**config.mk**
```make
export PLATFORM = asap7
export DESIGN_NAME = stream_demux
export DESIGN_NICKNAME = d
export VERILOG_FILES = /design/src/rtl/stream_demux.sv
export SDC_FILE = /design/constraint.sdc
export NUM_CORES = 1
export LEC_CHECK = 0
export BUFFER_PORTS_ARGS = -buffer_cell BUFx2_ASAP7_75t_R
export CORE_MARGIN = 1
export CORE_UTILIZATION = 35
export CORNER = BC
export CTS_BUF_LIST = BUFx4_ASAP7_75t_R
export CTS_CLUSTER_DIAMETER = 40
export DETAILED_ROUTE_END_ITERATION = 8
export PLACE_DENSITY_LB_ADDON = 0.15
export SETUP_SLACK_MARGIN = 40.0
export SYNTH_ARGS = -nofsm -noshare
export SYNTH_HDL_FRONTEND = slang
export SYNTH_SLANG_ARGS = --single-unit
```
**constraint.sdc**
```tcl
# times in ps, capacitances in fF
create_clock -name clk -period 160 [get_ports clk]
set_input_delay 32 -clock clk [delete_from_list [all_inputs] [get_ports clk]]
set_output_delay 32 -clock clk [all_outputs]
set_load 0.5 [all_outputs]
```
**src/rtl/stream_demux.sv**
```systemverilog
// stream_demux: registered 1-to-2 stream demultiplexer.
// A producer word is steered to out0 or out1 by in_sel and parked in that
// channel's one-entry holding register until its consumer accepts it.
// Optional build macro: STREAM_DEMUX_COUNT_EN adds per-output handshake
// counters (out0_cnt / out1_cnt, CNT_W bits, wrapping).
module stream_demux #(
    parameter int DATA_W = 8,
    parameter int CNT_W  = 16
) (
    input  logic              clk,
    input  logic              rst,
    input  logic              in_valid,
    output logic              in_ready,
    input  logic [DATA_W-1:0] in_data,
    input  logic              in_sel,
    output logic              out0_valid,
    input  logic              out0_ready,
    output logic [DATA_W-1:0] out0_data,
    output logic              out1_valid,
    input  logic              out1_ready,
    output logic [DATA_W-1:0] out1_data
`ifdef STREAM_DEMUX_COUNT_EN
    ,
    output logic [CNT_W-1:0]  out0_cnt,
    output logic [CNT_W-1:0]  out1_cnt
`endif
);

    typedef enum logic {
        EMPTY = 1'b0,
        FULL  = 1'b1
    } ch_state_t;

    ch_state_t st0_p0, st1_p0;
    ch_state_t st0_nxt, st1_nxt;

    logic [DATA_W-1:0] hold0_p0, hold1_p0;

    logic in_hs;
    logic load0, load1;
    logic drain0, drain1;

    assign out0_valid = (st0_p0 == FULL);
    assign out1_valid = (st1_p0 == FULL);
    assign out0_data  = hold0_p0;
    assign out1_data  = hold1_p0;

    // Handshake decode and next-state logic for both channels; in_ready looks
    // only at the selected channel so a stalled output never blocks the other.
    always_comb begin
        drain0   = out0_valid & out0_ready;
        drain1   = out1_valid & out1_ready;
        in_ready = in_sel ? (~out1_valid | out1_ready)
                          : (~out0_valid | out0_ready);
        in_hs    = in_valid & in_ready;
        load0    = in_hs & ~in_sel;
        load1    = in_hs &  in_sel;

        st0_nxt = st0_p0;
        st1_nxt = st1_p0;

        case (st0_p0)
            EMPTY:   if (load0) st0_nxt = FULL;
            FULL:    if (drain0 && !load0) st0_nxt = EMPTY;
            default: st0_nxt = EMPTY;
        endcase

        case (st1_p0)
            EMPTY:   if (load1) st1_nxt = FULL;
            FULL:    if (drain1 && !load1) st1_nxt = EMPTY;
            default: st1_nxt = EMPTY;
        endcase
    end

    // Channel state registers; reset empties both channels.
    always_ff @(posedge clk) begin
        if (rst) begin
            st0_p0 <= EMPTY;
            st1_p0 <= EMPTY;
        end else begin
            st0_p0 <= st0_nxt;
            st1_p0 <= st1_nxt;
        end
    end

    // Holding registers load only on a handshake addressed to them; reset
    // clears them so a discarded word never lingers on the data outputs.
    always_ff @(posedge clk) begin
        if (rst) begin
            hold0_p0 <= '0;
            hold1_p0 <= '0;
        end else begin
            if (load0) hold0_p0 <= in_data;
            if (load1) hold1_p0 <= in_data;
        end
    end

`ifdef STREAM_DEMUX_COUNT_EN
    logic [CNT_W-1:0] cnt0_p0, cnt1_p0;

    assign out0_cnt = cnt0_p0;
    assign out1_cnt = cnt1_p0;

    // Completed output handshakes per channel, wrapping at 2^CNT_W.
    always_ff @(posedge clk) begin
        if (rst) begin
            cnt0_p0 <= '0;
            cnt1_p0 <= '0;
        end else begin
            if (drain0) cnt0_p0 <= cnt0_p0 + 1'b1;
            if (drain1) cnt1_p0 <= cnt1_p0 + 1'b1;
        end
    end
`else
    // CNT_W only sizes the counters; without them it has nothing to drive.
    logic [CNT_W-1:0] unused_cnt_w;
    assign unused_cnt_w = '0;
`endif

endmodule
```
=== Yosys cells after proc, flatten, opt, wreduce, memory -nomap -nowiden ===
Index checks and enable logic that the tools add are counted.
Widths: inputs -> output; s select.

* Flip-flop bits (word level): 18
* Latch bits: 0
* Memory bits (writable): 0
* Memory bits (read-only): 0
* Input port bits: 14
* Output and inout bits: 19
* Logic and storage cells: 25
* Memories kept: 0

* Add/subtract/negate cells: 0
* $mul: 0
* Divide/modulo/power cells: 0
* Magnitude comparators: 0
* Eq/ne operators: 0
* Shifts and indexed selects: 0
* Multiplexer cells: 7
* Bitwise gates (word level): 10
* Reduce and logical (&&, ||, !) cells: 4

{| class="wikitable"
|+ Operators with widths
! cell !! number
|-
| $and 1x1->1 || 5
|-
| $mux 1 || 5
|-
| $pmux 1 s2 || 2
|-
| $not 1->1 || 3
|-
| $logic_and 1x1->1 || 2
|-
| $logic_not 1->1 || 2
|-
| $or 1x1->1 || 2
|}

=== Longest topological paths before layout ===
Gate-level depths: netlist of the first run.

* Depth after elaboration: 9
* Gate-level depth with buffers: 4
* Gate-level depth less buffers: 3

=== Least setup slack after synthesis of the first run ===
No wires, ideal clock.

* Kind: reg-to-reg
* Start: register st0_p0, in the netlist out0_valid
* End: register hold0_p0[0], in the netlist out0_data[0]
* Library setup time: 10.1 ps
* Arrival: 120.0 ps
* Data required time: 149.9 ps
* Setup slack: 29.9 ps
* Cell stages (with the launch flop): 4
* Path buffers: 0
* Clock period less this slack: 130.1 ps
* Cell sequence: DFFHQNx1 -> NOR2x1 -> OR4x1 -> OA211x2

* Cells in the longest elaborated chain, start to end: 5

{| class="wikitable"
|+ Ends and longest elaborated chain
! element !! line !! RTL
|-
| start: declaration || 34 || <nowiki>ch_state_t st0_p0, st1_p0;</nowiki>
|-
| start signal: assignment || 81 || <nowiki>st0_p0 <= st0_nxt;</nowiki>
|-
| $not 1->1 || 54 || <nowiki>: (~out0_valid | out0_ready);</nowiki>
|-
| $or 1x1->1 || 54 ||
|-
| $mux 1 || 53 || <nowiki>in_ready = in_sel ? (~out1_valid | out1_ready)</nowiki>
|-
| $and 1x1->1 || 55 || <nowiki>in_hs = in_valid & in_ready;</nowiki>
|-
| $and 1x1->1 || 56 || <nowiki>load0 = in_hs & ~in_sel;</nowiki>
|-
| end signal: assignment || 93 || <nowiki>if (load0) hold0_p0 <= in_data;</nowiki>
|-
| end: declaration || 37 || <nowiki>logic [DATA_W-1:0] hold0_p0, hold1_p0;</nowiki>
|}

No other way between the ends.
A chain may end at the register's enable or synchronous reset.

=== Worst setup path in the final report of the first run ===
* Start: register st1_p0, in the netlist out1_valid
* End: output in_ready

* Cells in the longest elaborated chain, start to end: 3

{| class="wikitable"
|+ Ends and longest elaborated chain
! element !! line !! RTL
|-
| start: declaration || 34 ||
|-
| start signal: assignment || 82 || <nowiki>st1_p0 <= st1_nxt;</nowiki>
|-
| $not 1->1 || -- ||
|-
| $or 1x1->1 || 53 ||
|-
| $mux 1 || 53 ||
|-
| end: declaration || 13 || <nowiki>output logic in_ready,</nowiki>
|}

No other way between the ends.

==> metrics.md, run 1 <==
| Metric | Value |
|---|---|
| Initial DRC count | `18` |
| Final Slew Violations | `0` |
| # IOs | `33` |
| I/O Buffers | `32` |
| Share of cells above drive strength 1 | `0.642` |
| Die height | `7.58 um` |
| Worst R2R Start | `out1_valid` |
| Gate Count Post-Synth | `84` |
| Leading area contributor after synthesis | `DFFHQNx1` |
| Post-synthesis cell type count | `12` |
| Failing checks | `negative setup slack` |
| Delay-heaviest family, CP | `flip-flops` |
| Tot Pwr | `376 uW` |
| Post-Route WL | `246 um` |
| Cell Area, Placed | `14.3 sq um` |
| Cells on worst reg2reg path | `6` |
| Reg power frac | `0.498` |
| Clk Latency, worst-skew pair | `38 ps` |
| Status | `finished with violations` |
| Num CTS Buffers | `3` |
| Worst Skew | `1.63 ps` |
| Seq/Total Area, Yosys | `0.482` |
| Starting density of the core | `0.366` |
| Min-Delay Endpoint | `out1_valid` |
| RSZ-0062 raised after global routing | `yes` |
| Die area | `57.4 sq um` |
| Fin crit period | `161 ps` |
| Core area | `29.7 sq um` |
| Bufs on Longest Clock Path | `2` |
| Drt wl/cell | `1.41 um` |
| Data arrival, critical path | `129 ps` |
| Setup violations, final | `1` |
| Syn Area/Cell | `0.130 sq um` |
| Clock power frac | `0.258` |
| Via count | `925` |
| Worst path slowest cell | `DFFHQNx1` |
| CP Cell Sequence | `OR2x2 > OA21x2 > BUFx3` |
| CP required | `128 ps` |
| Pre-CTS setup slack | `17.8 ps` |
| Slew HR | `0.798` |
| Number of synthesized register bits | `18` |
| Int Pwr | `286 uW` |
| Hold-critical path depth | `3` |
| Design Area, Final | `16.8 sq um` |
| Finished Layout Cells | `174` |
| Clk root buf | `BUFx4` |
| Gate power share | `0.244` |
| Synth top cells by count | `INVx1, DFFHQNx1, OA211x2, OR2x2, OR4x1` |
| Drt drc | `0` |
| Max rail drop VDD | `9870 uV` |
| Antenna cells | `0` |
| Hold_sp | `rst` |
| Fmax | `6210 MHz` |
| Switch Pwr | `89.3 uW` |
| Global Route Usage Sum | `0.0524` |
| M2 WL | `92 um` |
| Sw frac | `0.238` |
| Top cell type's share of synthesized area | `0.482` |
| Detailed Place HPWL | `169 um` |
| M3 wire len | `109 um` |
| Final nets | `150` |
| Largest net degree at the start of global routing | `18` |
| Final Hold Vio Count | `0` |
| Die width | `7.58 um` |
| Critical Path Max Stage Delay | `41 ps` |
| Hold WC Path Type | `in2reg` |
| Area grow syn2layout | `54.4%` |
| Routed Antenna Nets | `0` |
| Fillers | `166` |
| Largest cells by area after synthesis | `DFFHQNx1, OA211x2, INVx1` |
| Worst R2R End | `out1_data[0]` |
| Overall overflow remaining after global route | `0` |
| H-tree depth | `1` |
| GPL Wtd Cong | `0.466` |
| Syn_nets | `98` |
| Setup slack, reg-to-reg | `17 ps` |
| M4 wire length | `21 um` |
| CP Buf/Inv Count | `1` |
| Power density cells | `22300 mW/mm^2` |
| Post-Route Utilization | `0.565` |
| Vias per cell | `5.32` |
| CP Capture Type | `output pin` |
| Cell Rows | `20` |
| Async SR Flop Fraction | `0` |
| First-pass GRT wire length | `385 um` |
| Most common cell in the netlist | `INVx1` |
| Sink Count | `18` |
| Post-synthesis cell area | `10.9 sq um` |
| LEAKAGE | `11.5 nW` |
| Maximum Capacitance Violations | `0` |
| Predominant post-synthesis flop cell | `DFFHQNx1` |
| CP Class | `reg2out` |
| Vias in the first global route | `911` |
| Final WS setup | `-1.10 ps` |
| First drt pass iteration count | `2` |
| Clock transition at path regs | `15 ps` |
| Total of warnings raised by yosys | `1` |
| Placed Cells | `153` |
| Startpoint class of the critical path | `register` |
| CTS tree | `done` |
| Worst Tran Pin Value | `64.6 ps` |
| Worst-path fanout max | `3` |
| Crit share post-route | `1.01` |
[power groups by stage]
stage | logic (mW) | registers, mW | clock network (mW)
finish | 0.0916 | 0.187 | 0.0967
floorplan | 0.0449 | 0.193 | 0
detailed placement | 0.0688 | 0.193 | 0
global route | 0.0958 | 0.187 | 0.105
global placement | 0.0686 | 0.193 | 0
CTS | 0.0838 | 0.187 | 0.0988
[placed cells by master, fill, tap and decap left out, drive strengths merged]
cell type | netlist | routed
BUF | 4 | 53
INV | 21 | 21
OA211 | 18 | 18
DFFHQN | 18 | 18
OR2 | 9 | 9
OR4 | 8 | 8
OA21 | 2 | 2
NOR2 | 1 | 2
OR3 | 1 | 1
NAND3 | 1 | 1
AOI21 | 1 | 1
[cell families after synthesis]
group | Yosys count | share of synthesized area
buffers and inverters | 25 | 0.118
AO/OA/AOI/OAI | 21 | 0.222
AND/OR/NAND/NOR | 20 | 0.178
flip-flops | 18 | 0.482
[stage by stage]
stage,setup TNS (ps),hold WS [ps]
after floorplan,0,26.7
after global placement,0,39.8
after detailed placement,0,40.0
after CTS,-1.11,9.93
after global routing,-5.21,11.2
final,-1.10,10.6
[registers in the layout, indices dropped and copies added, names as in the netlist]
register    count
out1_valid      1
out1_data       8
out0_data       8
out0_valid      1
[worst max-delay path by stage]
stage | to | slack, ps | cells past startpoint | start
after CTS | in_ready | -1 | 3 | out1_valid
after global placement | out1_data[4] | 19 | 4 | in_sel
after global routing | in_ready | -5 | 3 | out1_valid
after detailed placement | out1_data[0] | 18 | 4 | in_sel
final | in_ready | -1 | 3 | out1_valid
after floorplan | out1_data[2] | 35 | 4 | out1_valid
[routing by layer]
metal  vias to the layer above  part of all wire  track usage
M2                         462              0.37        0.108
M5                           0             0.098       0.0349
M1                         384                 -            -
M3                          54              0.44       0.0934
M6                           0                 0            0
M7                           -                 0            0
M4                          25             0.085       0.0242
[worst min-delay path: cells and delay by family]
kind / cells / cell delay, ps
compound gates: 1 / 6
buf+inv: 2 / 23
[layout make-up]
type                    instances  area (sq um)  share of cell area
repair buffers                 50          4.46               0.265
multi-input cells              42          4.69               0.279
well taps                      40          1.17              0.0694
inverters                      21         0.933              0.0555
clock buffers                   3         0.306              0.0182
flip-flops and latches         18          5.25               0.312
[repair_timing]
action / in CTS / in global routing
hold endpoints to repair: 1 / 0
hold buffers: 1 / 0
setup buffers: 8 / 8
cloned: 1 / 0
endpoints found under the setup margin: 34 / 36
pin swaps: 5 / 4
gates resized for setup: 23 / 5
Note: power is estimated with default switching activity, not from simulation.
==> inputs of run 2 (changes only) <==
Settings changed: GPL_TIMING_DRIVEN from default to 0.
==> run 2 against run 1 <==
Net effect:
- the run now ends clean
- die area is the same
- clock skew shrank 1.4 ps
- count of clock-buffer cells in the layout is the same
- critical path type unchanged
- largest cell class unchanged
==> metrics.md, run 2 (synthesis results as in run 1) <==
| Metric | Value |
|---|---|
| Register area | `5.25 sq um` |
| Startpoint class of the critical path | `register` |
| Fmax | `6420 MHz` |
| I/O Buffers | `32` |
| Final Hold Vio Count | `0` |
| Routed Antenna Nets | `0` |
| Worst-path fanout max | `2` |
| Placed Cells | `156` |
| Drt drc | `0` |
| Area of the multi-input gates | `4.69 sq um` |
| Vias in the first global route | `890` |
| Hold WS | `10.8 ps` |
| Fin crit period | `156 ps` |
| Core area | `29.7 sq um` |
| Sink Count | `18` |
| # IOs | `33` |
| Antenna cells | `0` |
| Worst Tran Pin Value | `38.6 ps` |
| Global Route Usage Sum | `0.0533` |
| Cells on worst reg2reg path | `5` |
| Worst Skew | `0.271 ps` |
| Overall overflow remaining after global route | `0` |
| Cell Rows | `20` |
| Clk root buf | `BUFx4` |
| Maximum Capacitance Violations | `0` |
| Setup slack, reg-to-reg | `26 ps` |
| Largest net degree at the start of global routing | `11` |
| Hold WC Path Type | `in2reg` |
| CP Capture Point | `in_ready` |
| Crit share post-route | `0.974` |
| First-pass GRT wire length | `394 um` |
| Die height | `7.58 um` |
| Setup_tns | `0 ps` |
| Vias per cell | `5.28` |
| CP Cell Sequence | `OR2x2 > OA21x2 > BUFx3` |
| Power density cells | `22700 mW/mm^2` |
| Cell Area, Placed | `14.6 sq um` |
| Max rail drop VDD | `9420 uV` |
| Clock transition at path regs | `14 ps` |
| Final nets | `144` |
| Worst R2R Start | `out1_valid` |
| CTS tree | `done` |
| Starting density of the core | `0.366` |
| Initial DRC count | `11` |
| Worst path slowest cell | `DFFHQNx1` |
| CP required | `128 ps` |
| Setup violations, final | `0` |
| Worst R2R End | `out1_data[1]` |
| Critical Path Max Stage Delay | `39 ps` |
| Via count | `887` |
| CP Class | `reg2out` |
| GPL Wtd Cong | `0.478` |
| RSZ-0062 raised after global routing | `yes` |
| Delay-heaviest family, CP | `flip-flops` |
| Finished Layout Cells | `168` |
| Final Slew Violations | `0` |
| Fillers | `166` |
| Die area | `57.4 sq um` |
| Detailed Place HPWL | `177 um` |
| Data arrival, critical path | `124 ps` |
| Die width | `7.58 um` |
| Drt wl/cell | `1.40 um` |
| Commonest non-fill, non-tap cells in the layout | `BUFx3, INVx1, OA211x2, DFFHQNx1, BUFx2` |
| Status | `completed` |
| Bufs on Longest Clock Path | `2` |
| LEAKAGE | `10.6 nW` |
| Slew HR | `0.879` |
| CP Buf/Inv Count | `1` |
| Area grow syn2layout | `48.9%` |
| H-tree depth | `1` |
| Num CTS Buffers | `3` |
| Design Area, Final | `16.2 sq um` |
| Post-Route Utilization | `0.545` |
| CP Capture Type | `output pin` |
| Worst setup path start | `out1_valid` |
| Post-Route WL | `235 um` |
| Clk Latency, worst-skew pair | `37 ps` |
| Commonest non-fill, non-tap cell in the layout | `BUFx3` |
| Levels on crit path | `3` |
| First drt pass iteration count | `2` |
| Share of cells above drive strength 1 | `0.633` |
==> run 2: cell types whose count changed in the layout (fill, tap and decap cells not counted) <==
cell    delta
BUFx2      +2
INVx1      -1
BUFx3      -7
BUFx6f     -1
INVx2      +1
==> run 2: what timing repair did <==
| item | in CTS | in global routing |
|---|---|---|
| setup buffers | 4 | 2 |
| pin swaps | 6 | 7 |
| hold endpoints to repair | 1 | 0 |
| setup endpoints to repair | 35 | 36 |
| resized for setup | 28 | 0 |
| hold buffers | 1 | 0 |
| cloned | 2 | 0 |
==> run 2: area by class of cell <==
| type | instances | share of cell area |
|---|---|---|
| Sequential cell | 18 | 0.324 |
| Buffer | 4 | 0.0270 |
| Inverter | 21 | 0.0585 |
| Clock buffer | 3 | 0.0189 |
| Tap cell | 40 | 0.0719 |
| Multi-Input combinational cell | 42 | 0.290 |
| Timing Repair Buffer | 40 | 0.210 |
==> run 2: worst min-delay path, cell delays in order <==
cell and delay (ps):
BUFx2 10, BUFx2 13, AOI21x1 5
==> run 2: how the worst min path moves through the flow <==
stage          from    endpoint  slack [ps]  cells past startpoint
2_1_floorplan   rst  out1_valid          27                      1
3_3_place_gp    rst  out1_valid          40                      2
3_5_place_dp    rst  out1_valid          40                      2
4_1_cts         rst  out1_valid          11                      3
5_1_grt         rst  out1_valid          11                      3
6_report        rst  out1_valid          11                      3
==> run 2: report_power, final <==
group          total (mW)  switching, mW  internal, mW  leakage, nW
Combinational      0.0864         0.0335        0.0529         7.44
Clock              0.0942         0.0490        0.0452        0.228
Sequential          0.187        0.00342         0.184         2.92
Total               0.368         0.0860         0.282         10.6
==> run 2: metrics by stage <==
step / total power [mW] / setup WS (ps)
finish: 0.368 / 4.13
global route: 0.381 / 0.178
CTS: 0.369 / 3.00
detailed placement: 0.265 / 9.32
global placement: 0.265 / 10.3
floorplan: 0.238 / 35.1
==> run 2: layer usage <==
| layer | track usage | routed length, um | vias up |
|---|---|---|---|
| M6 | 0 | 0 | 0 |
| M1 | - | - | 372 |
| M4 | 0.0306 | 21 | 23 |
| M3 | 0.0939 | 101 | 58 |
| M5 | 0.0262 | 20 | 0 |
| M2 | 0.113 | 91 | 434 |
| M7 | 0 | 0 | - |
==> inputs of run 3 (changes only) <==
Settings changed: PLACE_DENSITY from default to 0.62, PLACE_DENSITY_LB_ADDON 0.15 to default.
==> run 3 against run 2 <==
Net effect:
- die area is the same
- clock skew rose by 0.95 ps
- sequential share of layout area shrank 1.0 points
- largest cell class unchanged
- largest power group unchanged
==> metrics.md, run 3 (synthesis results as in run 1) <==
| Metric | Value |
|---|---|
| LEAKAGE | `11.0 nW` |
| Critical Path Max Stage Delay | `39 ps` |
| First drt pass iteration count | `2` |
| Clk root buf | `BUFx4` |
| Design Area, Final | `16.7 sq um` |
| Cell Area, Placed | `14.6 sq um` |
| CP Cell Sequence | `OR2x2 > OA21x2 > BUFx3` |
| RSZ-0062 raised after global routing | `yes` |
| GPL Wtd Cong | `0.477` |
| Final Hold Vio Count | `0` |
| Hold-critical path depth | `3` |
| Startpoint class of the critical path | `register` |
| Starting density of the core | `0.366` |
| Area grow syn2layout | `53.7%` |
| Antenna cells | `0` |
| Hold WS | `10.8 ps` |
| Worst Skew | `1.22 ps` |
| Delay-heaviest family, CP | `flip-flops` |
| Commonest non-fill, non-tap cell in the layout | `BUFx3` |
| Bufs on Longest Clock Path | `2` |
| Status | `completed` |
| Worst R2R End | `out0_data[0]` |
| Global Route Usage Sum | `0.0529` |
| CP Class | `reg2out` |
| Hold WC Path Type | `in2reg` |
| Largest net degree at the start of global routing | `12` |
| Min-Delay Endpoint | `out1_valid` |
| Max rail drop VDD | `10100 uV` |
| Cells on worst reg2reg path | `5` |
| First-pass GRT wire length | `396 um` |
| Clk Latency, worst-skew pair | `37 ps` |
| CP Buf/Inv Count | `1` |
| Hold_sp | `rst` |
| I/O Buffers | `32` |
| CP Capture Type | `output pin` |
| Overall overflow remaining after global route | `0` |
| Routed Antenna Nets | `0` |
| # IOs | `33` |
| Worst R2R Start | `out0_valid` |
| Final Slew Violations | `0` |
| Slew HR | `0.865` |
| Cell Rows | `20` |
| Worst Tran Pin Value | `43.1 ps` |
| CP required | `128 ps` |
| Fmax | `6310 MHz` |
| Num CTS Buffers | `3` |
| Drt wl/cell | `1.40 um` |
| Data arrival, critical path | `127 ps` |
| Initial DRC count | `18` |
| Crit share post-route | `0.991` |
| Detailed Place HPWL | `174 um` |
| Drt drc | `0` |
| Post-Route WL | `241 um` |
| Commonest non-fill, non-tap cells in the layout | `BUFx3, INVx1, OA211x2, DFFHQNx1, BUFx2` |
| Sink Count | `18` |
| Worst path slowest cell | `DFFHQNx1` |
| Clock transition at path regs | `16 ps` |
| H-tree depth | `1` |
| Worst-path fanout max | `2` |
| Maximum Capacitance Violations | `0` |
| CTS tree | `done` |
| Share of cells above drive strength 1 | `0.644` |
| Core area | `29.7 sq um` |
| Die width | `7.58 um` |
| Power density cells | `22600 mW/mm^2` |
| Die height | `7.58 um` |
| Setup slack, reg-to-reg | `23 ps` |
| Setup violations, final | `0` |
| Vias per cell | `5.47` |
| Die area | `57.4 sq um` |
| Fin crit period | `159 ps` |
| Final nets | `147` |
| Vias in the first global route | `969` |
| Via count | `941` |
-- run 3: cell count changes in the layout (fill, tap and decap cells not counted), sizes merged --
| cell | previous run | this run |
|---|---|---|
| BUF | 47 | 49 |
| INV | 21 | 22 |
| NAND3 | 1 | 2 |
-- run 3: area by class of cell --
cell class                      count  area, sq um
Fill cell                         156         13.0
Sequential cell                    18         5.25
Multi-Input combinational cell     43         4.99
Timing Repair Buffer               42         3.59
Tap cell                           40         1.17
Inverter                           21        0.948
Buffer                              4        0.437
Clock buffer                        3        0.306
Clock inverter                      1       0.0583
-- run 3: worst register-to-register path, stage delays in order (launching register included) --
cell and delay [ps]:
DFFHQNx1 41, BUFx3 19, BUFx6f 15, OA211x2 26, BUFx6f 15, OA211x2 22
-- run 3: metal layers --
layer	wire length, um	track usage
M5	23	0.0386
M6	0	0
M7	0	0
M3	111	0.102
M4	16	0.0143
M2	89	0.105
-- run 3: worst max path at each step --
stage / depth (start not counted) / slack (ps) / from / end
after global placement: 5 / 10 / in_sel / in_ready
after detailed placement: 5 / 10 / in_sel / in_ready
after global routing: 3 / -1 / out1_valid / in_ready
after floorplan: 4 / 35 / out1_valid / out1_data[2]
after CTS: 3 / -1 / out1_valid / in_ready
final: 3 / 1 / out1_valid / in_ready
-- run 3: repair_timing --
item | 4_1_cts | 5_1_grt
setup buffers | 5 | 3
gates resized for setup | 28 | 1
pin swaps | 11 | 2
hold buffers | 1 | 0
gates cloned | 3 | 0
setup endpoints to repair | 35 | 37
endpoints found under the hold margin | 1 | 0
-- run 3: power by group --
part           total [mW]  switching [mW]  internal (mW)
combinational      0.0906          0.0356         0.0550
sequential          0.187         0.00350          0.184
clock               0.101          0.0543         0.0471
total               0.379          0.0934          0.286
-- run 3: through the flow --
stage          setup WS [ps]  setup TNS [ps]  total power [mW]  instances   util
3_3_place_gp            10.4               0             0.265        156  0.491
2_1_floorplan           35.1               0             0.238         84      -
6_report                1.49               0             0.379        172  0.563
3_5_place_dp            10.2               0             0.265        156  0.491
4_1_cts               -0.975          -0.975             0.377        169  0.553
5_1_grt                -1.31           -1.31             0.390        172  0.563
